==> src/rtl/slot_irq_ctrl.sv <==
// slot_irq_ctrl: collects four active-low slot IRQ lines, latches edge/level
// events, masks them onto CPU_nIRQ and offers round-robin vectoring at $4038-$403B.
module slot_irq_ctrl #(
    parameter int unsigned SYNC_STAGES = 2,
    parameter logic [3:0]  MASK_RESET  = 4'h0,
    parameter logic [3:0]  MODE_RESET  = 4'hF
) (
    input  logic        SYSCLK,
    input  logic        nRESET,
    input  logic        M2,
    input  logic        nROMSEL,
    input  logic [14:0] CPU_A,
    input  logic        CPU_RW,
    input  logic [7:0]  CPU_D_IN,
    output logic [7:0]  CPU_D_OUT,
    output logic        CPU_D_OE,
    input  logic [3:0]  SLOT_nIRQ,
    output logic        CPU_nIRQ
);

    localparam int unsigned NSLOT    = 4;
    localparam logic [12:0] REG_PAGE = 13'h100E;

    logic [SYNC_STAGES-1:0]            m2_sync;
    logic [SYNC_STAGES-1:0][NSLOT-1:0] nirq_sync;
    logic                              m2s;
    logic                              m2s_d;
    logic [NSLOT-1:0]                  nirq_s;
    logic [NSLOT-1:0]                  nirq_d;

    logic [NSLOT-1:0] irq_mask;
    logic [NSLOT-1:0] irq_mode;
    logic [NSLOT-1:0] edge_latch;
    logic [1:0]       rr_ptr;

    logic       lat_hit;
    logic       lat_rw;
    logic [1:0] lat_reg;
    logic [7:0] lat_d;
    logic [7:0] lat_vec;

    logic             commit_c;
    logic             hit_c;
    logic [NSLOT-1:0] pend_c;
    logic [NSLOT-1:0] active_c;
    logic             vec_valid_c;
    logic [1:0]       vec_slot_c;
    logic [7:0]       vec_c;
    logic [7:0]       rd_data_c;
    logic [NSLOT-1:0] edge_set_c;
    logic [NSLOT-1:0] edge_clr_c;
    logic [NSLOT-1:0] mask_nxt_c;
    logic [NSLOT-1:0] mode_nxt_c;
    logic [1:0]       rr_nxt_c;

    assign m2s      = m2_sync[SYNC_STAGES-1];
    assign nirq_s   = nirq_sync[SYNC_STAGES-1];
    assign commit_c = m2s_d & ~m2s;
    assign hit_c    = nROMSEL && (CPU_A[14:2] == REG_PAGE);
    assign pend_c   = (irq_mode & edge_latch) | (~irq_mode & ~nirq_s);
    assign active_c = pend_c & irq_mask;
    assign vec_c    = vec_valid_c ? {1'b1, 5'b0, vec_slot_c} : 8'h00;

    // Synchronise M2 and the slot IRQ lines, keep one cycle of history for edge detection
    always_ff @(posedge SYSCLK or negedge nRESET) begin
        if (!nRESET) begin
            m2_sync   <= '0;
            nirq_sync <= '1;
            m2s_d     <= 1'b0;
            nirq_d    <= '1;
        end else begin
            m2_sync   <= {m2_sync[SYNC_STAGES-2:0], M2};
            nirq_sync <= {nirq_sync[SYNC_STAGES-2:0], SLOT_nIRQ};
            m2s_d     <= m2s;
            nirq_d    <= nirq_s;
        end
    end

    // Round-robin pick: first active slot at or after rr_ptr, wrapping 3->0
    always_comb begin
        logic [1:0] idx;
        vec_valid_c = 1'b0;
        vec_slot_c  = 2'd0;
        idx         = 2'd0;
        for (int i = 3; i >= 0; i--) begin
            idx = rr_ptr + 2'(i);
            if (active_c[idx]) begin
                vec_valid_c = 1'b1;
                vec_slot_c  = idx;
            end
        end
    end

    // Live register read mux, zero outside the register window
    always_comb begin
        rd_data_c = 8'h00;
        case (CPU_A[1:0])
            2'd0:    rd_data_c = {4'h0, irq_mask};
            2'd1:    rd_data_c = {4'h0, irq_mode};
            2'd2:    rd_data_c = {|active_c, 3'b0, pend_c};
            default: rd_data_c = vec_c;
        endcase
        CPU_D_OUT = hit_c ? rd_data_c : 8'h00;
        CPU_D_OE  = M2 && CPU_RW && hit_c;
    end

    // Capture the bus (and the vector being presented) while synchronised M2 is high
    always_ff @(posedge SYSCLK or negedge nRESET) begin
        if (!nRESET) begin
            lat_hit <= 1'b0;
            lat_rw  <= 1'b1;
            lat_reg <= 2'd0;
            lat_d   <= 8'h00;
            lat_vec <= 8'h00;
        end else if (m2s) begin
            lat_hit <= hit_c;
            lat_rw  <= CPU_RW;
            lat_reg <= CPU_A[1:0];
            lat_d   <= CPU_D_IN;
            lat_vec <= vec_c;
        end
    end

    // Commit effects and edge detection; a new edge beats a same-cycle clear
    always_comb begin
        mask_nxt_c = irq_mask;
        mode_nxt_c = irq_mode;
        rr_nxt_c   = rr_ptr;
        edge_clr_c = '0;
        edge_set_c = irq_mode & nirq_d & ~nirq_s;
        if (commit_c && lat_hit) begin
            if (!lat_rw) begin
                case (lat_reg)
                    2'd0: mask_nxt_c = lat_d[3:0];
                    2'd1: begin
                        mode_nxt_c = lat_d[3:0];
                        edge_clr_c = irq_mode & ~lat_d[3:0];
                    end
                    2'd2:    edge_clr_c = irq_mode & lat_d[3:0];
                    default: ;
                endcase
            end else if (lat_reg == 2'd3 && lat_vec[7]) begin
                edge_clr_c[lat_vec[1:0]] = irq_mode[lat_vec[1:0]];
                rr_nxt_c                 = lat_vec[1:0] + 2'd1;
            end
        end
    end

    // Architectural state and the registered IRQ output
    always_ff @(posedge SYSCLK or negedge nRESET) begin
        if (!nRESET) begin
            irq_mask   <= MASK_RESET;
            irq_mode   <= MODE_RESET;
            edge_latch <= '0;
            rr_ptr     <= 2'd0;
            CPU_nIRQ   <= 1'b1;
        end else begin
            irq_mask   <= mask_nxt_c;
            irq_mode   <= mode_nxt_c;
            edge_latch <= (edge_latch & ~edge_clr_c) | edge_set_c;
            rr_ptr     <= rr_nxt_c;
            CPU_nIRQ   <= ~|active_c;
        end
    end

endmodule
==> config.mk <==
export PLATFORM = ihp-sg13g2
export DESIGN_NAME = slot_irq_ctrl
export DESIGN_NICKNAME = d
export VERILOG_FILES = /design/src/rtl/slot_irq_ctrl.sv
export SDC_FILE = /design/constraint.sdc
export NUM_CORES = 1
export LEC_CHECK = 0
export ABC_CLOCK_PERIOD_IN_PS = 1200
export BUFFER_PORTS_ARGS = -buffer_cell sg13g2_buf_2
export CORE_ASPECT_RATIO = 1.1
export CORE_UTILIZATION = 55
export CTS_CLUSTER_SIZE = 8
export DETAILED_ROUTE_END_ITERATION = 8
export PLACE_DENSITY = 0.81
export SLEW_MARGIN = 20
export SYNTH_ARGS = -nofsm -noshare
export SYNTH_HDL_FRONTEND = slang
export SYNTH_SLANG_ARGS = --single-unit
==> constraint.sdc <==
create_clock -name SYSCLK -period 1.2 [get_ports SYSCLK]
set_clock_uncertainty 0.05 [all_clocks]
set_input_delay 0.3 -clock SYSCLK [delete_from_list [all_inputs] [get_ports SYSCLK]]
set_output_delay 0.3 -clock SYSCLK [all_outputs]
set_load 0.03 [all_outputs]
==> key figures, run 1 <==
STA
  • F_max: 646 MHz
  • Setup ws final: -0.347 ns
  • RSZ-0062 raised after global routing: yes
  • Max-fanout violation count: 0
  • Post-layout min period: between 1.5 and 2 ns
  • Final hold viol count: 0
  • Setup Viol. Count Final: 9
  • Post-route setup TNS: -2.08 ns
  • Period utilization: 1.29
  • Slew @ Worst Pin: 0.236 ns
  • Final slew viol count: 0
  • Slew margin rel.: 0.906

Drt
  • DR iter-0 viols: around 180
  • WL final: 7330 um
  • Antenna Nets Post-Route: 0
  • Vias per std cell: 5.83
  • WL Metal3: 2680 um
  • Via count: 1,772
  • Metal4 wire length: 584 um
  • # DRC: 0
  • Metal2 WL: ~4100 um
  • Router iterations before antenna repair: 4
  • WL/cell: 24.1 um

Clock tree
  • Worst-Skew Late Latency: between 0.2 and 0.25 ns
  • Clk root buf: buf_4
  • TritonCTS Buffers: 9
  • CTS H-tree depth: 3
  • CTS tree: built
  • Longest Clk Path Bufs: 2
  • Hold_buf cts: 0
  • Clock slew at reported path FFs: roughly 0.04 ns
  • Sink Count: 41

Synthesis
  • #FFs+latches synth: 41
  • Top-area cell type share of the netlist area: 0.564
  • Synth cell types: 29
  • Register area share after synthesis: 0.564
  • Ys Warns: 1
  • Yosys top cell by area: dfrbpq_1
  • Synth area leaders: dfrbpq_1, mux2_1, o21ai_1, a21oi_1, nand2_1
  • Average size of a mapped cell: approximately 19 um^2
  • Post-Syn Area: 3560 um^2
  • Post-synthesis cell count: 191

Power and ir drop
  • Flop pwr share: 0.706
  • Worst IR drop on VDD: 5.43 mV
  • Sw Ratio: 0.162
  • Pint: 2.23 mW
  • Sw Pwr: 0.429 mW
  • Comb pwr share: 0.063
  • Leak Pwr: around 120 nW
  • Pwr dens: 565 nW/um^2
  • Clk network pwr share: 0.231

Placed design
  • Gpl congestion: 0.480
  • Hpwl dp: 5360 um
  • DP Area: 4240 um^2
  • Buffers on Ports: 34

Setup path
  • CP max stage cell: mux2_2
  • Slowest Stage Delay on Critical Path: approximately 0.21 ns
  • Worst path required time: roughly 0.85 ns
  • CP max FO: 5
  • Crit path DAT: 1.20 ns
  • Crit Path Class: register to primary output
  • CP Launch Type: register
  • Critical Path, Cell by Cell: mux2_2, a22oi_1, nand3b_1, nand4_1, a21oi_2, buf_8
  • Crit. End Element: primary output

Run status
  • Status: finished, violations left
  • Violated checks: setup timing

Global routing
  • Vias in the first global route: approximately 1,800
  • Grt ovf: 0
  • First-pass GRT wire length: 11,500 um
  • Initial antenna violation count: 0
  • GRT Total Usage: 0.0806
  • Pin count of the biggest net entering global routing: 9

Flow run
  • Max-capacitance violation count: 0

Finish
  • Inserted Diodes: 0
  • Fin nets: between 300 and 400
  • Design Area, Final: 4700 um^2
  • Area delta synth->final: 32.1%
  • Share of cells above drive strength 1: 0.247

Die
  • N_taps: 0
  • Core ar.: 6060 um^2
  • Initial core utilization: 0.588
  • I/O pins: 42
  • Die Y: 119 um
  • Die W: 112 um
  • Row count: 21
  • Die area: 13,300 um^2

Hold path
  • Worst min path class: primary input to register
area by class of cell:
| class | instances | area, um^2 |
|---|---|---|
| flip-flops and latches | 41 | 2020 |
| multi-input cells | 128 | 1460 |
| fillers | 232 | 1350 |
| repair buffers | 102 | 967 |
| clock buffers | 9 | 131 |
| inverters | 14 | 76.2 |
| clock inverters | 7 | 38.1 |
| tie cells | 3 | 21.8 |
power by group through the flow:
stage	clock, mW	sequential, mW	combinational, mW
floorplan	0	1.89	0.0842
global placement	0	1.90	0.149
detailed placement	0	1.90	0.152
CTS	0.612	1.88	0.161
global route	0.672	1.88	0.181
finish	0.615	1.88	0.166
layer usage:
| metal | part of all wire | global-route usage |
|---|---|---|
| Metal5 | 0 | 0 |
| Metal4 | 0.080 | 0.00397 |
| Metal2 | 0.55 | 0.226 |
| Metal3 | 0.37 | 0.108 |
what timing repair did:
| action | in CTS | in global routing |
|---|---|---|
| setup endpoints to repair | 6 | 9 |
| pin swaps | 10 | 6 |
| setup buffers | 16 | 3 |
| cloned | 0 | 0 |
| resized for setup | 15 | 12 |
per-stage QoR:
stage                     hold slack, ns  instances  power [mW]  setup slack (ns)   util
final                              0.119        304        2.66            -0.347  0.777
after global routing              0.0912        304        2.73            -0.439  0.777
after CTS                          0.112        302        2.65            -0.330  0.769
after detailed placement           0.134        270        2.05            -0.158  0.700
after global placement             0.134        270        2.04            -0.146  0.700
after floorplan                    0.134        193        1.97            -0.110      -
worst max-delay path: cells and delay by family (launching register included):
kind	cells	cell delay, ns
and+or+nand+nor	2	0.27
muxes	1	0.21
AOI/OAI and AO/OA	2	0.20
DFF	1	0.19
buffers and inverters	1	0.10
worst paths after layout:
| kind | slack [ns] | depth (start not counted) | to | from |
|---|---|---|---|---|
| worst max register to register | -0.32 | 13 | lat_vec[7] | irq_mode[3] |
| worst max-delay path | -0.35 | 6 | CPU_D_OUT[1] | irq_mode[0] |
| worst min register to register | 0.15 | 0 | nirq_s[0] | nirq_sync[0] |
| worst min-delay path | 0.12 | 1 | m2_sync[0] | M2 |
| max in group asynchronous | 0.51 | 3 | rr_ptr[1] | nRESET |
| min in group asynchronous | 0.27 | 1 | nirq_d[1] | nRESET |
Yosys cell counts:
| library cell | instances |
|---|---|
| a21o_1 | 2 |
| a21oi_1 | 14 |
| a22oi_1 | 5 |
| and2_1 | 4 |
| buf_1 | 5 |
| buf_2 | 1 |
| buf_8 | 1 |
| dfrbpq_1 | 41 |
| inv_1 | 14 |
| mux2_1 | 20 |
| mux2_2 | 1 |
| nand2_1 | 11 |
| nand2_2 | 2 |
| nand2b_1 | 7 |
| nand3_1 | 8 |
| nand3b_1 | 3 |
| nand4_1 | 7 |
| nor2_1 | 9 |
| nor2_2 | 1 |
| nor2b_1 | 6 |
| nor2b_2 | 1 |
| nor3_1 | 3 |
| nor3_2 | 2 |
| nor4_1 | 1 |
| nor4_2 | 1 |
| o21ai_1 | 15 |
| or2_1 | 4 |
| tielo | 1 |
| xnor2_1 | 1 |
cells in the final DEF, fill, tap and decap left out:
master	netlist	layout
nand4_1	7	7
nor3_1	3	3
nor4_2	1	2
dfrbpq_1	41	37
nand2b_1	7	7
nor2_1	9	6
buf_16	0	1
nor3_2	2	2
nand3_1	8	8
o21ai_1	15	15
nor2_2	1	4
nor2b_1	6	4
nand2_2	2	3
mux2_1	20	20
buf_4	0	11
and2_1	4	4
buf_8	1	7
xnor2_1	1	1
or2_1	4	4
a21oi_2	0	4
buf_2	1	33
a22oi_1	5	5
nor2b_2	1	3
nand2_1	11	10
nand3b_1	3	3
inv_1	14	21
a21o_1	2	2
dfrbpq_2	0	4
tielo	1	3
mux2_2	1	1
buf_1	5	59
a21oi_1	14	10
logic make-up (layout without fill, tap and decap cells):
kind of cell,after synthesis,in the layout,share of synthesized area
flip-flops,41,41,0.564
other,1,3,0.00204
XOR/XNOR,1,1,0.00408
multiplexers,21,21,0.107
AO/OA/AOI/OAI,36,36,0.0962
buffers and inverters,21,132,0.0408
AND/OR/NAND/NOR,70,70,0.185
(Power assumes the default switching activity.)
==> inputs of run 2 (changes only) <==
--- a/config.mk
+++ b/config.mk
@@ -5,13 +5,13 @@
 export SDC_FILE = /design/constraint.sdc
 export NUM_CORES = 1
 export LEC_CHECK = 0
-export ABC_CLOCK_PERIOD_IN_PS = 1200
+export ABC_CLOCK_PERIOD_IN_PS = 1300
 export BUFFER_PORTS_ARGS = -buffer_cell sg13g2_buf_2
 export CORE_ASPECT_RATIO = 1.1
-export CORE_UTILIZATION = 55
+export CORE_UTILIZATION = 49
 export CTS_CLUSTER_SIZE = 8
 export DETAILED_ROUTE_END_ITERATION = 8
-export PLACE_DENSITY = 0.81
+export PLACE_DENSITY = 0.77
 export SLEW_MARGIN = 20
 export SYNTH_ARGS = -nofsm -noshare
 export SYNTH_HDL_FRONTEND = slang
==> constraint.sdc (replaced) <==
create_clock -name SYSCLK -period 1.3 [get_ports SYSCLK]
set_clock_uncertainty 0.05 [all_clocks]
set_input_delay 0.195 -clock SYSCLK [delete_from_list [all_inputs] [get_ports SYSCLK]]
set_output_delay 0.195 -clock SYSCLK [all_outputs]
set_load 0.03 [all_outputs]
==> run 2 against run 1 <==
The flow still finishes with violations (setup timing). Hold slack got worse by 0.094 ns. Count of clock-buffer cells in the layout did not move. Sequential share of layout area rose by 4.9 points. Setup slack improved by 0.22 ns. Flip-flop and latch count did not move. Combinational power fell by 19%. Via count fell by 14%. Critical path type unchanged. Highest routed layer unchanged. Sequential power fell by 8%. Die area rose by 8.5%.
==> key figures, run 2 (synthesis gave the netlist of run 1 again) <==
STA
  • Setup ws final: -0.131 ns
  • RSZ-0062 raised after global routing: yes
  • Final slew viol count: 0
  • Post-layout min period: 1.43 ns
  • Max-fanout violation count: 0
  • Slew margin rel.: 0.907
  • F_max: between 600 and 700 MHz
  • Final hold viol count: 0
  • Slew @ Worst Pin: 0.233 ns
  • Setup Viol. Count Final: 3
  • Period utilization: 1.10
  • Fin Hold WS: between 0.02 and 0.025 ns

Drt
  • WL/cell: 24.5 um
  • # DRC: 0
  • Metal4 wire length: approximately 240 um
  • Metal2 WL: 3670 um
  • DR iter-0 viols: 128
  • WL final: 6340 um
  • WL Metal3: 2430 um
  • Router iterations before antenna repair: 4
  • Via count: 1,522
  • Top sig layer: Metal4
  • Antenna Nets Post-Route: 0
  • Vias per std cell: 5.88

Die
  • Die W: roughly 120 um
  • Die Y: between 100 and 150 um
  • I/O pins: between 40 and 50
  • Row count: 23
  • N_taps: 0
  • Core ar.: approximately 7000 um^2
  • Initial core utilization: 0.508
  • Die area: 14,500 um^2

Setup path
  • Worst path required time: 1.05 ns
  • RR Endpoint: irq_mode[0]
  • Reg-to-Reg Start: lat_hit
  • Crit. End Element: primary output
  • CP Launch Type: register
  • CP max FO: 5
  • Crit path DAT: ~1.2 ns
  • Reg2reg setup slack: roughly 0.23 ns
  • Worst-case reg-to-reg path depth: 4
  • Crit Path Class: register to primary output

Clock tree
  • Longest Clk Path Bufs: 2
  • Worst-Skew Late Latency: 0.22 ns
  • Sink Count: 41
  • TritonCTS Buffers: 9
  • Clock slew at reported path FFs: 0.04 ns
  • Clk root buf: buf_4
  • CTS tree: built
  • CTS H-tree depth: 3

Placed design
  • Buffers on Ports: 34
  • Hpwl dp: 4770 um
  • Gpl congestion: 0.473
  • Placed Cells: around 240

Global routing
  • Vias in the first global route: 1,546
  • First-pass GRT wire length: approximately 10,000 um
  • Pin count of the biggest net entering global routing: 9
  • Initial antenna violation count: 0
  • Grt ovf: 0
  • GRT Total Usage: 0.0643

Power and ir drop
  • Worst IR drop on VDD: 6.30 mV
  • Pwr dens: about 580 nW/um^2
  • Leak Pwr: around 200 nW

Finish
  • Fillers: 368
  • Most frequent cells in the layout: dfrbpq_1, buf_2, inv_1, mux2_1, buf_1
  • Inserted Diodes: 0
  • Area delta synth->final: 18.0%
  • Commonest non-fill, non-tap cell in the layout: dfrbpq_1
  • Fin nets: 286
  • Final non-filler cell total: around 260
  • Share of cells above drive strength 1: 0.228

Hold path
  • Worst hold path endpoint: nirq_sync[0]
  • Hold_sp: SLOT_nIRQ[0]
  • Worst Hold Depth: 2
  • Worst min path class: primary input to register

Flow run
  • Max-capacitance violation count: 0

Run status
  • Status: finished, violations left
  • Violated checks: setup timing
## run 2: changes by cell type in the layout (fill, tap and decap cells not counted), sizes merged
cell,previous run,this run
buf,111,64
dlygate4sd3,0,2
## run 2: worst max path at each step
stage | startpoint | slack (ns) | to
floorplan | irq_mode[2] | 0.12 | CPU_D_OUT[0]
global placement | CPU_A[12] | 0.06 | CPU_D_OUT[1]
detailed placement | CPU_A[12] | 0.05 | CPU_D_OUT[1]
CTS | irq_mode[0] | -0.15 | CPU_D_OUT[1]
global route | irq_mode[0] | -0.22 | CPU_D_OUT[7]
finish | irq_mode[0] | -0.13 | CPU_D_OUT[1]
## run 2: routing by layer
metal,GRT usage,vias up
Metal1,-,828
Metal2,0.180,656
Metal3,0.0871,38
Metal4,0.00395,0
Metal5,0,-
## run 2: what timing repair did
item                       CTS  global route
hold endpoints to repair     0             2
pin swaps                    8             0
resized for setup            1             8
setup endpoints to repair    3             5
hold buffers                 0             2
setup buffers                4             0
## run 2: layout make-up
cell class | count | area [um^2] | share of cell area
inverter | 14 | 76.2 | 0.0181
clock inverter | 7 | 38.1 | 0.00906
tie | 3 | 21.8 | 0.00518
timing repair buffer | 57 | 517 | 0.123
clock buffer | 9 | 131 | 0.0311
sequential | 41 | 2010 | 0.478
multi-input combinational | 128 | 1410 | 0.336
## run 2: metrics by stage
step | power [mW] | setup slack, ns | utilization | TNS, ns | cell area [um^2]
2_1_floorplan | 1.82 | 0.123 | - | 0 | 3580
4_1_cts | 2.43 | -0.147 | 0.591 | -0.355 | 4140
5_1_grt | 2.51 | -0.220 | 0.600 | -0.626 | 4200
6_report | 2.42 | -0.131 | 0.600 | -0.376 | 4200
3_5_place_dp | 1.88 | 0.0460 | 0.562 | 0 | 3940
3_3_place_gp | 1.88 | 0.0633 | 0.562 | 0 | 3940
## run 2: power by group
part | internal, mW | switching, mW
Combinational | 0.0673 | 0.0678
Clock | 0.270 | 0.284
Sequential | 1.71 | 0.0246
Total | 2.05 | 0.377
## run 2: critical path: stages (launching register included)
cell	delay [ns]
dfrbpq_1	0.20
mux2_2	0.21
nand3b_1	0.06
a21o_1	0.12
nand4_1	0.13
a21oi_1	0.11
buf_2	0.13
==> inputs of run 3 (changes only) <==
--- a/config.mk
+++ b/config.mk
@@ -7,7 +7,7 @@
 export LEC_CHECK = 0
 export ABC_CLOCK_PERIOD_IN_PS = 1300
 export BUFFER_PORTS_ARGS = -buffer_cell sg13g2_buf_2
-export CORE_ASPECT_RATIO = 1.1
+export CORE_ASPECT_RATIO = 0.9
 export CORE_UTILIZATION = 49
 export CTS_CLUSTER_SIZE = 8
 export DETAILED_ROUTE_END_ITERATION = 8
==> run 3 against run 2 <==
The run still ends with setup timing unresolved. Count of clock-buffer cells in the layout did not move. Via count rose by 4.8%. Clock power barely moved. Final area rose by 2.4%. Core utilization rose by 0.76 points. Global-route usage barely moved. Hold slack improved by 0.028 ns. Die area barely moved. Critical path type unchanged. Critical endpoint is now CPU_D_OUT[0]. Highest routed layer is now Metal5.
==> key figures, run 3 (synthesis gave the netlist of run 1 again) <==
Finish
  • Design Area, Final: 4300 um^2
  • Fillers: 363
  • Share of cells above drive strength 1: 0.244
  • Area delta synth->final: 20.8%
  • Fin nets: 293
  • Inserted Diodes: 0
  • Most frequent cells in the layout: dfrbpq_1, buf_2, inv_1, mux2_1, buf_1
  • Final non-filler cell total: ~270

Drt
  • WL/cell: 24.5 um
  • Vias per std cell: between 5 and 6
  • DR iter-0 viols: 122
  • Via count: approximately 1,600
  • # DRC: 0
  • WL final: around 6500 um
  • Antenna Nets Post-Route: 0
  • Router iterations before antenna repair: 4

Die
  • Initial core utilization: 0.503
  • I/O pins: 42
  • Die W: approximately 120 um
  • Die Y: 116 um
  • N_taps: 0
  • Die area: 14,500 um^2
  • Core ar.: around 7100 um^2
  • Row count: 21

Setup path
  • CP max FO: 3
  • Crit Path Class: register to primary output
  • Crit. End Element: primary output
  • Crit path DAT: 1.17 ns
  • CP Launch Type: register
  • Worst path required time: 1.05 ns

Clock tree
  • Clk root buf: buf_4
  • Worst-Skew Late Latency: ~0.23 ns
  • CTS tree: built
  • TritonCTS Buffers: 9
  • CTS H-tree depth: 3
  • Longest Clk Path Bufs: 2
  • Clock slew at reported path FFs: approximately 0.050 ns
  • Sink Count: 41

STA
  • Post-layout min period: 1.41 ns
  • Max-fanout violation count: 0
  • Setup ws final: -0.113 ns
  • Final hold viol count: 0
  • Fin Hold WS: 0.0530 ns
  • Post-route setup TNS: -0.316 ns
  • Setup Viol. Count Final: 3
  • Final slew viol count: 0
  • Slew @ Worst Pin: ~0.26 ns
  • Slew margin rel.: 0.898
  • F_max: 707 MHz
  • Period utilization: 1.09
  • RSZ-0062 raised after global routing: yes

Placed design
  • Gpl congestion: 0.479
  • Hpwl dp: 4810 um
  • Buffers on Ports: 34
  • Placed Cells: 236
  • DP Area: 3940 um^2

Power and ir drop
  • Flop pwr share: 0.712
  • Pint: 2.05 mW
  • Clk network pwr share: 0.229
  • Leak Pwr: 200 nW
  • Sw Pwr: 0.383 mW
  • Pwr dens: roughly 570 nW/um^2
  • Worst IR drop on VDD: 4.91 mV
  • Sw Ratio: 0.157
  • Total power: 2.43 mW
  • Comb pwr share: 0.059

Global routing
  • Initial antenna violation count: 0
  • First-pass GRT wire length: ~10,000 um
  • GRT Total Usage: 0.0647
  • Grt ovf: 0
  • Vias in the first global route: roughly 1,600
  • Pin count of the biggest net entering global routing: 9

Flow run
  • Max-capacitance violation count: 0

Run status
  • Status: finished, violations left
  • Violated checks: setup timing

Hold path
  • Worst min path class: primary input to register
[run 3: cell count changes in the layout (fill, tap and decap cells not counted), moves of 2 or more]
cell           previous run  this run
dfrbpq_2                  0         3
buf_4                     9        11
dlygate4sd3_1             2         5
dfrbpq_1                 41        38
buf_1                    16        19
[run 3: routing by layer]
metal   track usage  up-vias  routed length [um]
Metal3       0.0993       54                2750
Metal4      0.00489        4                 347
Metal5            0        -                  50
Metal2        0.163      702                3370
Metal1            -      835                   -
[run 3: cell type report]
type / count / area (um^2) / share of cell area
flip-flops and latches: 41 / 2010 / 0.468
multi-input cells: 128 / 1430 / 0.332
repair buffers: 64 / 593 / 0.138
clock buffers: 9 / 131 / 0.0304
inverters: 14 / 76.2 / 0.0177
clock inverters: 7 / 38.1 / 0.00885
tie cells: 3 / 21.8 / 0.00506
[run 3: path summary, 6_finish.rpt]
path | cells past startpoint | startpoint | endpoint | slack (ns)
hold / removal | 2 | CPU_RW | lat_rw | 0.05
setup / recovery | 6 | irq_mode[2] | CPU_D_OUT[0] | -0.11
hold reg to reg | 0 | nirq_sync[1] | nirq_s[1] | 0.14
max in group asynchronous | 2 | nRESET | nirq_s[3] | 0.77
setup reg to reg | 8 | irq_mode[2] | lat_vec[0] | 0.15
min in group asynchronous | 1 | nRESET | irq_mode[3] | 0.16
[run 3: repair_timing]
item,in CTS,in global routing
hold buffers,2,3
endpoints found under the hold margin,2,3
setup buffers,9,5
pin swaps,7,3
setup endpoints to repair,3,7
gates resized for setup,1,11
[run 3: critical path: stages (launching register included)]
cell      delay (ns)
dfrbpq_2        0.20
mux2_1          0.18
and2_1          0.09
o21ai_1         0.11
nand4_1         0.12
a21oi_1         0.11
buf_2           0.14
[run 3: through the flow]
step           setup slack [ns]  utilization
3_3_place_gp             0.0688        0.555
4_1_cts                  -0.142        0.594
2_1_floorplan             0.123            -
6_report                 -0.113        0.607
3_5_place_dp            0.00608        0.555
5_1_grt                  -0.231        0.607
[run 3: power by group through the flow]
stage          clock network (mW)  registers, mW  logic, mW
6_report                    0.558           1.73      0.144
5_1_grt                     0.630           1.74      0.156
4_1_cts                     0.577           1.73      0.135
3_5_place_dp                    0           1.75      0.131
3_3_place_gp                    0           1.75      0.127
2_1_floorplan                   0           1.74     0.0763
